===== src/rtl/spi_fifo_port.sv =====
`default_nettype none
// =============================================================================
// Module      : spi_fifo_port
// Description : Buffered SPIGate port with a data window at ADDRESS and a
//               status/flag register at ADDRESS+1. The host fills an RX FIFO
//               that the fabric drains. The fabric fills a TX FIFO that the
//               host drains. Overflow and underrun are kept as sticky flags.
//               Optional feature macro: SPI_FIFO_PORT_IRQ_EN (IRQ output).
// Revision    : 1.0 - initial release
// =============================================================================
module spi_fifo_port #(
    parameter logic [7:0]    ADDRESS       = 8'h00,
    parameter int            DW            = 16,
    parameter int            DEPTH_LOG2    = 4,
    parameter logic [DW-1:0] UNDERRUN_WORD = 16'hDEAD
`ifdef SPI_FIFO_PORT_IRQ_EN
    ,
    parameter int            IRQ_LEVEL     = 8
`endif
) (
    input  logic          CLK,
    input  logic          RST,
    input  logic [DW-1:0] RXD,
    input  logic [7:0]    ADDR,
    input  logic          RXE,
    input  logic          TXE,
    output logic [DW-1:0] TXD,
    input  logic [DW-1:0] WR_DATA,
    input  logic          WR_EN,
    output logic          WR_FULL,
    output logic [DW-1:0] RD_DATA,
    input  logic          RD_EN,
    output logic          RD_EMPTY
`ifdef SPI_FIFO_PORT_IRQ_EN
    ,
    output logic          IRQ
`endif
);

    localparam int            DEPTH          = 1 << DEPTH_LOG2;
    localparam int            CW             = DEPTH_LOG2 + 1;
    localparam logic [CW-1:0] CNT_FULL       = CW'(DEPTH);
    localparam logic [7:0]    STATUS_ADDRESS = ADDRESS + 8'd1;

    generate
        if (DW < 2 * (DEPTH_LOG2 + 1) + 2) begin : g_dw_check
            $error("spi_fifo_port: DW too narrow for the status word");
        end
    endgenerate

    logic [DW-1:0]         rx_mem_q [DEPTH];
    logic [DW-1:0]         tx_mem_q [DEPTH];

    logic [DEPTH_LOG2-1:0] rx_wptr_q, rx_wptr_d;
    logic [DEPTH_LOG2-1:0] rx_rptr_q, rx_rptr_d;
    logic [DEPTH_LOG2-1:0] tx_wptr_q, tx_wptr_d;
    logic [DEPTH_LOG2-1:0] tx_rptr_q, tx_rptr_d;
    logic [CW-1:0]         rx_cnt_q,  rx_cnt_d;
    logic [CW-1:0]         tx_cnt_q,  tx_cnt_d;
    logic                  rx_ovf_q,  rx_ovf_d;
    logic                  tx_udr_q,  tx_udr_d;

    logic                  host_data_wr;
    logic                  host_stat_wr;
    logic                  host_data_rd;
    logic                  rx_empty, rx_full;
    logic                  tx_empty, tx_full;
    logic                  rx_push,  rx_pop;
    logic                  tx_push,  tx_pop;
    logic [1:0]            flag_clr;
    logic [CW-1:0]         rx_free;
    logic [DW-1:0]         status;

    always_comb begin
        host_data_wr = RXE && (ADDR == ADDRESS);
        host_stat_wr = RXE && (ADDR == STATUS_ADDRESS);
        host_data_rd = TXE && (ADDR == ADDRESS);

        rx_empty     = (rx_cnt_q == '0);
        rx_full      = (rx_cnt_q == CNT_FULL);
        tx_empty     = (tx_cnt_q == '0);
        tx_full      = (tx_cnt_q == CNT_FULL);

        // A pop in the same cycle frees a slot, so a push into a full FIFO
        // is still accepted when the other side drains concurrently.
        rx_pop       = RD_EN && !rx_empty;
        rx_push      = host_data_wr && (!rx_full || rx_pop);
        tx_pop       = host_data_rd && !tx_empty;
        tx_push      = WR_EN && (!tx_full || tx_pop);

        flag_clr     = host_stat_wr ? RXD[1:0] : 2'b00;
        rx_ovf_d     = (rx_ovf_q && !flag_clr[0]) || (host_data_wr && !rx_push);
        tx_udr_d     = (tx_udr_q && !flag_clr[1]) || (host_data_rd && tx_empty);

        rx_wptr_d    = rx_wptr_q + DEPTH_LOG2'(rx_push);
        rx_rptr_d    = rx_rptr_q + DEPTH_LOG2'(rx_pop);
        tx_wptr_d    = tx_wptr_q + DEPTH_LOG2'(tx_push);
        tx_rptr_d    = tx_rptr_q + DEPTH_LOG2'(tx_pop);
        rx_cnt_d     = rx_cnt_q + CW'(rx_push) - CW'(rx_pop);
        tx_cnt_d     = tx_cnt_q + CW'(tx_push) - CW'(tx_pop);
    end

    always_ff @(posedge CLK or posedge RST) begin
        if (RST) begin
            rx_wptr_q <= '0;
            rx_rptr_q <= '0;
            tx_wptr_q <= '0;
            tx_rptr_q <= '0;
            rx_cnt_q  <= '0;
            tx_cnt_q  <= '0;
            rx_ovf_q  <= 1'b0;
            tx_udr_q  <= 1'b0;
        end else begin
            rx_wptr_q <= rx_wptr_d;
            rx_rptr_q <= rx_rptr_d;
            tx_wptr_q <= tx_wptr_d;
            tx_rptr_q <= tx_rptr_d;
            rx_cnt_q  <= rx_cnt_d;
            tx_cnt_q  <= tx_cnt_d;
            rx_ovf_q  <= rx_ovf_d;
            tx_udr_q  <= tx_udr_d;
        end
    end

    // Storage needs no reset: pointers and counts define what is valid.
    always_ff @(posedge CLK) begin
        if (rx_push) begin
            rx_mem_q[rx_wptr_q] <= RXD;
        end
        if (tx_push) begin
            tx_mem_q[tx_wptr_q] <= WR_DATA;
        end
    end

`ifdef SPI_FIFO_PORT_IRQ_EN
    logic irq_q, irq_d;

    always_comb begin
        irq_d = (int'(tx_cnt_q) < IRQ_LEVEL) || rx_ovf_q || tx_udr_q;
    end

    always_ff @(posedge CLK or posedge RST) begin
        if (RST) begin
            irq_q <= 1'b0;
        end else begin
            irq_q <= irq_d;
        end
    end

    assign IRQ = irq_q;
`endif

    always_comb begin
        rx_free           = CNT_FULL - rx_cnt_q;
        status            = '0;
        status[0]         = rx_ovf_q;
        status[1]         = tx_udr_q;
        status[2 +: CW]   = tx_cnt_q;
        status[2 + CW +: CW] = rx_free;
`ifdef SPI_FIFO_PORT_IRQ_EN
        status[DW-1]      = irq_q;
`endif
    end

    // TXD is OR-combined with other SPIGate ports, so drive zero when idle.
    always_comb begin
        TXD = '0;
        if (ADDR == ADDRESS) begin
            TXD = tx_empty ? UNDERRUN_WORD : tx_mem_q[tx_rptr_q];
        end else if (ADDR == STATUS_ADDRESS) begin
            TXD = status;
        end
    end

    assign RD_DATA  = rx_empty ? '0 : rx_mem_q[rx_rptr_q];
    assign RD_EMPTY = rx_empty;
    assign WR_FULL  = tx_full;

endmodule
`default_nettype wire

===== config.mk =====
export PLATFORM = asap7
export DESIGN_NAME = spi_fifo_port
export DESIGN_NICKNAME = d
export VERILOG_FILES = /design/src/rtl/spi_fifo_port.sv
export SDC_FILE = /design/constraint.sdc
export NUM_CORES = 1
export LEC_CHECK = 0
export BUFFER_PORTS_ARGS = -buffer_cell BUFx2_ASAP7_75t_R
export CAP_MARGIN = 20
export CORE_MARGIN = 2
export CORE_UTILIZATION = 60
export CORNER = BC
export DETAILED_ROUTE_END_ITERATION = 10
export PLACE_DENSITY = 0.89
export SYNTH_ARGS = -nofsm -noshare
export SYNTH_HDL_FRONTEND = slang
export SYNTH_SLANG_ARGS = --single-unit

===== constraint.sdc =====
# times in ps, capacitances in fF
create_clock -name CLK -period 365 [get_ports CLK]
set_input_delay 36.5 -clock CLK [delete_from_list [all_inputs] [get_ports CLK]]
set_output_delay 36.5 -clock CLK [all_outputs]
set_load 1 [all_outputs]

==> impl_results.md, run 1 <==
- Cts bufs inserted: 27
- CP max stage delay: just over 50 ps
- Top-count cell post-synth: NAND2x1
- Slew HR: around 41%
- DR pass1 iterations: 6
- Placed inst area: between 300 and 400 um2
- Maximum number of pins on one net before global-route repair: 70
- CTS tree: built
- Layout cell share with drive strength beyond 1: a little under two fifths
- CTS max path bufs: 3
- Row count: 92
- Cell variety after synth: 39
- Port bufs: between 70 and 80
- Largest fanout on the critical path: roughly 70
- DP Worst Slack: 43.3 ps
- Post-synth ARST share: slightly above 5%
- Final Slew Violations: 0
- Die H: slightly below 30 um
- Worst-Skew Late Latency: 77 ps
- WL M2: ~2600 um
- Die area: between 800 and 900 um2
- Hpwl dp: 5170 um
- Max-cap check violation count: 0
- Nets: between 3k and 4k
- Final Hold Vio Count: 0
- Area of the multi-input gates: roughly 190 um2
- ANT nets after route: 0
- Pwr Total: approximately 8.6 mW
- Ant. Diodes: 0
- Total length of routed M3 wires: 4400 um
- Vias: 26.2k
- R2R cell count: 9
- Syn Inst Count: roughly 3.0k
- Largest cells by area after synthesis: DFFHQNx1, NAND2x1, OA21x2
- Fin crit share: 103%
- Clk sinks: 540
- Final RePlAce weighted congestion: 0.592
- Clk_skew: between 9 and 10 ps
- Vias in the first global route: between 20k and 25k
- Area growth from synthesis to layout: 4.41%
- Register area share after synthesis: 41.9%
- Worst EP arrival: 338 ps
- Pleak: approximately 270 nW
- Cell Area, Synth: 382 um2
- Design Area, Final: 399 um2
- Final worst setup slack: -9.15 ps
- DRC: 0
- Synth Flop Type: DFFHQNx1
- Average wire per standard cell: between 2 and 3 um
- Synth top cells by count: NAND2x1, OA21x2, DFFHQNx1
- Setup-failing EPs final: 3
- WHS Path Cells: 3
- Core area: 625 um2
- CP Capture Type: output port
- M4 WL: ~1000 um
- Worst-margin pin slew: 190 ps
- Num ports: 80
- Initial Util: about three fifths
- Fin util: a little under two thirds
- H-Tree Depth: 1
- Vias per inst: between 8 and 9
- Grt ovf: 0
- Sequential Area: 160 um2
- Yosys warning count: 1
- Post-synthesis area per instance: 0.128 um2
- Worst vdd ir: 8690 uV
- Area leader, netlist: DFFHQNx1
- CP required: 329 ps
- Fmax: 2670 MHz
- Critical Path Start Type: flop
- Total track usage: between 10% and 20%
- Top-area cell type share of the netlist area: ~39%
- # fillers: 2849
- CP Class: reg -> out
- Clock-pin transition on the worst setup and hold timing paths: around 22 ps
- Yosys reg bits: 540
- Root Buffer: BUFx8
- Slowest CP cell: DFFASRHQNx1
- Post-route minimum period: between 300 and 400 ps
- Failing checks: setup timing
- Critical path, cell by cell: BUFx10 > OR2x2 > OA211x2 > AOI21x1 > AND4x1 > AO221x1 > BUFx2
- Routed WL: roughly 8200 um
- First-pass GRT wire length: ~12000 um
- Iter 0 DRT Violations: about 630
- Die X: approximately 29 um
- Pwr dens: around 22000 nW/um2
- Status: complete, but fails checks
- Hold WC Path Type: in -> reg
metrics by stage:
stage,setup TNS [ps],instances,hold slack [ps]
floorplan,0,3007,37.6
global placement,0,3131,38.9
detailed placement,0,3131,40.2
CTS,0,3224,0.0655
global route,-30.1,3227,0.773
finish,-19.0,3227,0.178
path summary, 6_finish.rpt:
check,endpoint,from,slack [ps]
min in group asynchronous,rx_wptr_q[2],RST,7
max in group asynchronous,tx_rptr_q[2],RST,322
worst min-delay path,tx_mem_q[7][0],WR_DATA[0],0.2
worst min register to register,tx_udr_q,tx_udr_q,41
worst max register to register,rx_cnt_q[4],rx_cnt_q[1],37
worst max-delay path,TXD[11],tx_rptr_q[0],-9
registers in the layout (all words and copies together) (netlist names):
| signal | count |
|---|---|
| rx_cnt_q | 5 |
| rx_mem_q | 256 |
| rx_ovf_q | 1 |
| rx_rptr_q | 4 |
| rx_wptr_q | 4 |
| tx_cnt_q | 5 |
| tx_mem_q | 256 |
| tx_rptr_q | 4 |
| tx_udr_q | 1 |
| tx_wptr_q | 4 |
per-layer routing:
metal  track usage (%)  vias up  part of all wire, %
M7                   0        -                    0
M2                23.6    14400                   32
M3                25.2     1819                   54
M5                1.71        2                  2.3
M1                   -     9871                    -
M4                2.14      164                   12
M6                   0        0                    0
critical path, delay by kind of cell, from the launching register on:
family          cells  cell delay (ps)
compound gates      3               60
buf+inv             2               44
flops               1               52
simple gates        2               57
power breakdown:
group / internal [mW] / switching [mW]
logic: 1.86 / 1.47
registers: 3.20 / 0.461
clock network: 0.852 / 0.768
layout by cell type (no fill, tap or decap), drive strengths merged, types with 2 or more instances in the layout:
cell type / netlist / final
DFFHQN: 512 / 512
XNOR2: 23 / 23
INV: 241 / 242
OR4: 22 / 22
TIEHI: 1 / 28
OAI21: 8 / 8
AOI22: 14 / 14
AND3: 62 / 62
AO221: 11 / 11
AO21: 72 / 72
AND2: 60 / 60
AOI211: 6 / 6
OAI22: 2 / 2
OA211: 209 / 209
NOR2: 15 / 15
NAND2: 713 / 713
BUF: 262 / 249
AO32: 14 / 14
OA21: 518 / 518
XOR2: 3 / 3
AND4: 13 / 13
DFFASRHQN: 28 / 28
AOI21: 5 / 5
AO211: 15 / 15
FA: 2 / 2
OR3: 120 / 120
OR5: 10 / 10
OR2: 17 / 17
logic make-up (layout without fill, tap and decap cells):
group | count (synthesis) | in the layout | share of synthesized area [%]
AOI/OAI and AO/OA | 875 | 875 | 25.0
xor gates and xnor gates | 26 | 26 | 1.09
adders and majority gates | 2 | 2 | 0.107
buffers and inverters | 503 | 492 | 7.97
DFF | 540 | 540 | 41.9
other | 1 | 28 | 0.0115
and+or+nand+nor | 1033 | 1033 | 23.9
timing repair:
item                       4_1_cts  5_1_grt
hold endpoints to repair       509        0
setup buffers                    2        3
hold buffers                    44        0
setup endpoints to repair        7       11
gates resized for setup          1        4
area by class of cell:
cell class / count / area share [%]
sequential: 540 / 40.1
tie: 28 / 0.307
tap: 231 / 1.69
multi-input combinational: 1936 / 48.0
timing repair buffer: 204 / 4.33
inverter: 241 / 2.65
clock buffer: 45 / 2.79
clock inverter: 2 / 0.0987
Power figures use the tool's default switching activity.
==> run 2: changes to the inputs <==
Settings changed: GPL_TIMING_DRIVEN set to 0.
==> impl_results.md, run 2 (same netlist as run 1, synthesis figures left out) <==
- Status: finished clean
- Die area: 854 um2 (unchanged)
- Average wire per standard cell: 2.85 um (+12%)
- Post-route minimum period: 357 ps (-17.0 ps)
- H-Tree Depth: 1 (unchanged)
- DRC: 0 (unchanged)
- ANT nets after route: 0 (unchanged)
- Root Buffer: BUFx8
- CP Class: reg -> out
- CTS max path bufs: 3 (unchanged)
- First-pass GRT wire length: 14300 um (+15%)
- Vias in the first global route: 25.6k (+8.0%)
- Clk sinks: 540 (unchanged)
- Commonest non-fill, non-tap cells in the layout: NAND2x1, OA21x2, DFFHQNx1, BUFx2, INVx1
- Nets: 3236 (+6.9%)
- Die H: 29.2 um (unchanged)
- Final RePlAce weighted congestion: 0.630 (+6.5%)
- DR pass1 iterations: 4 (-2)
- Logic pwr share: 40.4% (+1.8 points)
- Pwr dens: 21500 nW/um2 (-0.42%)
- Worst vdd ir: 7710 uV (-11%)
- Final Slew Violations: 0 (unchanged)
- Core area: 625 um2 (unchanged)
- Total length of routed M3 wires: 5040 um (+15%)
- CTS tree: built
- Pwr Total: 8.88 mW (+3.1%)
- Critical Path Start Type: flop
- Ant. Diodes: 0 (unchanged)
- Hpwl dp: 7010 um (+36%)
- RSZ-0062 raised after global routing: false
- Final Hold Vio Count: 0 (unchanged)
- Fmax: 2800 MHz (+4.7%)
- Setup-failing EPs final: 0 (-3)
- WL M2: 2850 um (+9.5%)
- Row count: 92 (unchanged)
- Switch Pwr: 2.87 mW (+6.4%)
- Internal power: 6.01 mW (+1.7%)
- Total track usage: 13.1% (+2.2 points)
- Worst-Skew Late Latency: 79 ps (+2 ps)
- CP Capture Type: output port
- Worst-margin pin slew: 221 ps (+31.1 ps)
- Max-cap check violation count: 0 (unchanged)
- Vias per inst: 8.26 (+1.6%)
- Worst EP arrival: 321 ps (-17 ps)
- Slew HR: 30.8% (-9.7 points)
- M4 WL: 1380 um (+40%)
- Routed WL: 9790 um (+20%)
- Area growth from synthesis to layout: 8.14%
- Port bufs: 79 (unchanged)
- Regs by FF count: rx_mem_q: 256 flops, tx_mem_q: 256 flops
- Most common cell after layout, fill and taps aside: NAND2x1
- Final setup TNS: 0 ps (+19.0 ps)
- Pleak: 280 nW (+4.6%)
- Sequential Power Share: 40.7% (-1.9 points)
- Iter 0 DRT Violations: 686 (+8.5%)
- # fillers: 2830 (-0.67%)
- Layout cell share with drive strength beyond 1: 41.2% (+4.1 points)
- Hold WC Path Type: in -> reg
- Initial Util: 61.1% (unchanged)
- Clk_skew: 9.70 ps (+0.379 ps)
- Vias: 28.4k (+8.3%)
- Maximum number of pins on one net before global-route repair: 29 (-59%)
- Sw frac: 32.3% (+0.98 points)
- Cts bufs inserted: 27 (unchanged)
- Clock-pin transition on the worst setup and hold timing paths: 18 ps (-4 ps)
- Fin crit share: 97.9% (-4.6 points)
- Largest fanout on the critical path: 10 (-86%)
- Num ports: 80 (unchanged)
- CP required: 329 ps (about the same)
- Clock network power share: 18.9% (about the same)
- Grt ovf: 0 (unchanged)
- Die X: 29.2 um (unchanged)
run 2: cell types whose count changed in the layout (fill, tap and decap cells not counted), sizes merged:
cell     delta
BUF       +208
INV         +4
CKINVDC     -1
run 2: worst paths after layout:
| kind | start | to | slack [ps] | depth (start not counted) |
|---|---|---|---|---|
| min reg2reg | tx_udr_q | tx_udr_q | 40 | 1 |
| max in group asynchronous | RST | tx_cnt_q[0] | 315 | 2 |
| max | tx_rptr_q[0] | TXD[2] | 8 | 9 |
| max reg2reg | rx_cnt_q[1] | rx_cnt_q[4] | 16 | 13 |
| min | WR_DATA[13] | tx_mem_q[14][13] | 3 | 4 |
| min in group asynchronous | RST | rx_rptr_q[1] | 11 | 2 |
run 2: power by group through the flow:
stage | logic (mW) | registers (mW) | clock network, mW
3_5_place_dp | 3.50 | 3.69 | 0
5_1_grt | 3.68 | 3.64 | 1.72
3_3_place_gp | 3.45 | 3.68 | 0
6_report | 3.58 | 3.62 | 1.68
2_1_floorplan | 2.98 | 3.65 | 0
4_1_cts | 3.53 | 3.62 | 1.66
run 2: stage by stage:
stage	std cells	utilization, %	hold WS (ps)	instance area [um2]	setup WS (ps)
finish	3438	66.1	2.58	413	7.80
global route	3438	66.1	0.493	413	4.00
CTS	3434	66.0	0.0617	412	7.79
global placement	3317	63.3	39.3	395	35.7
floorplan	3007	-	37.6	383	63.3
detailed placement	3317	63.3	38.8	395	27.6
run 2: area by class of cell:
| class | instances | area (um2) | area share (%) |
|---|---|---|---|
| tie | 28 | 1.22 | 0.297 |
| multi-input combinational | 1936 | 192 | 46.4 |
| sequential | 540 | 160 | 38.7 |
| buffer | 262 | 19.9 | 4.82 |
| tap | 231 | 6.74 | 1.63 |
| inverter | 241 | 10.6 | 2.56 |
| timing repair buffer | 152 | 11.2 | 2.71 |
| clock inverter | 5 | 0.335 | 0.0812 |
| clock buffer | 43 | 11.5 | 2.79 |
run 2: metal layers:
layer | part of all wire [%] | GRT usage [%] | vias to the layer above
M4 | 14 | 3.11 | 345
M3 | 51 | 29.4 | 2529
M2 | 29 | 26.7 | 15200
M5 | 5.2 | 4.06 | 7
M1 | - | - | 10300
M6 | 0.051 | 0.0637 | 4
M7 | 0.11 | 0.143 | -
run 2: repair_timing:
| action | 4_1_cts | 5_1_grt |
|---|---|---|
| cloned | 0 | 0 |
| pin swaps | 0 | 1 |
| setup buffers | 0 | 3 |
| endpoints found under the hold margin | 196 | 1 |
| endpoints found under the setup margin | 6 | 5 |
| hold buffers | 69 | 1 |
| resized for setup | 1 | 3 |
run 2: critical path: stages (launching register included):
cell and delay (ps):
DFFASRHQNx1 40, BUFx2 22, BUFx2 26, BUFx2 36, NAND2x1 9, OA211x2 27, OR3x1 20, AO32x1 23
AO21x1 20, BUFx2 17
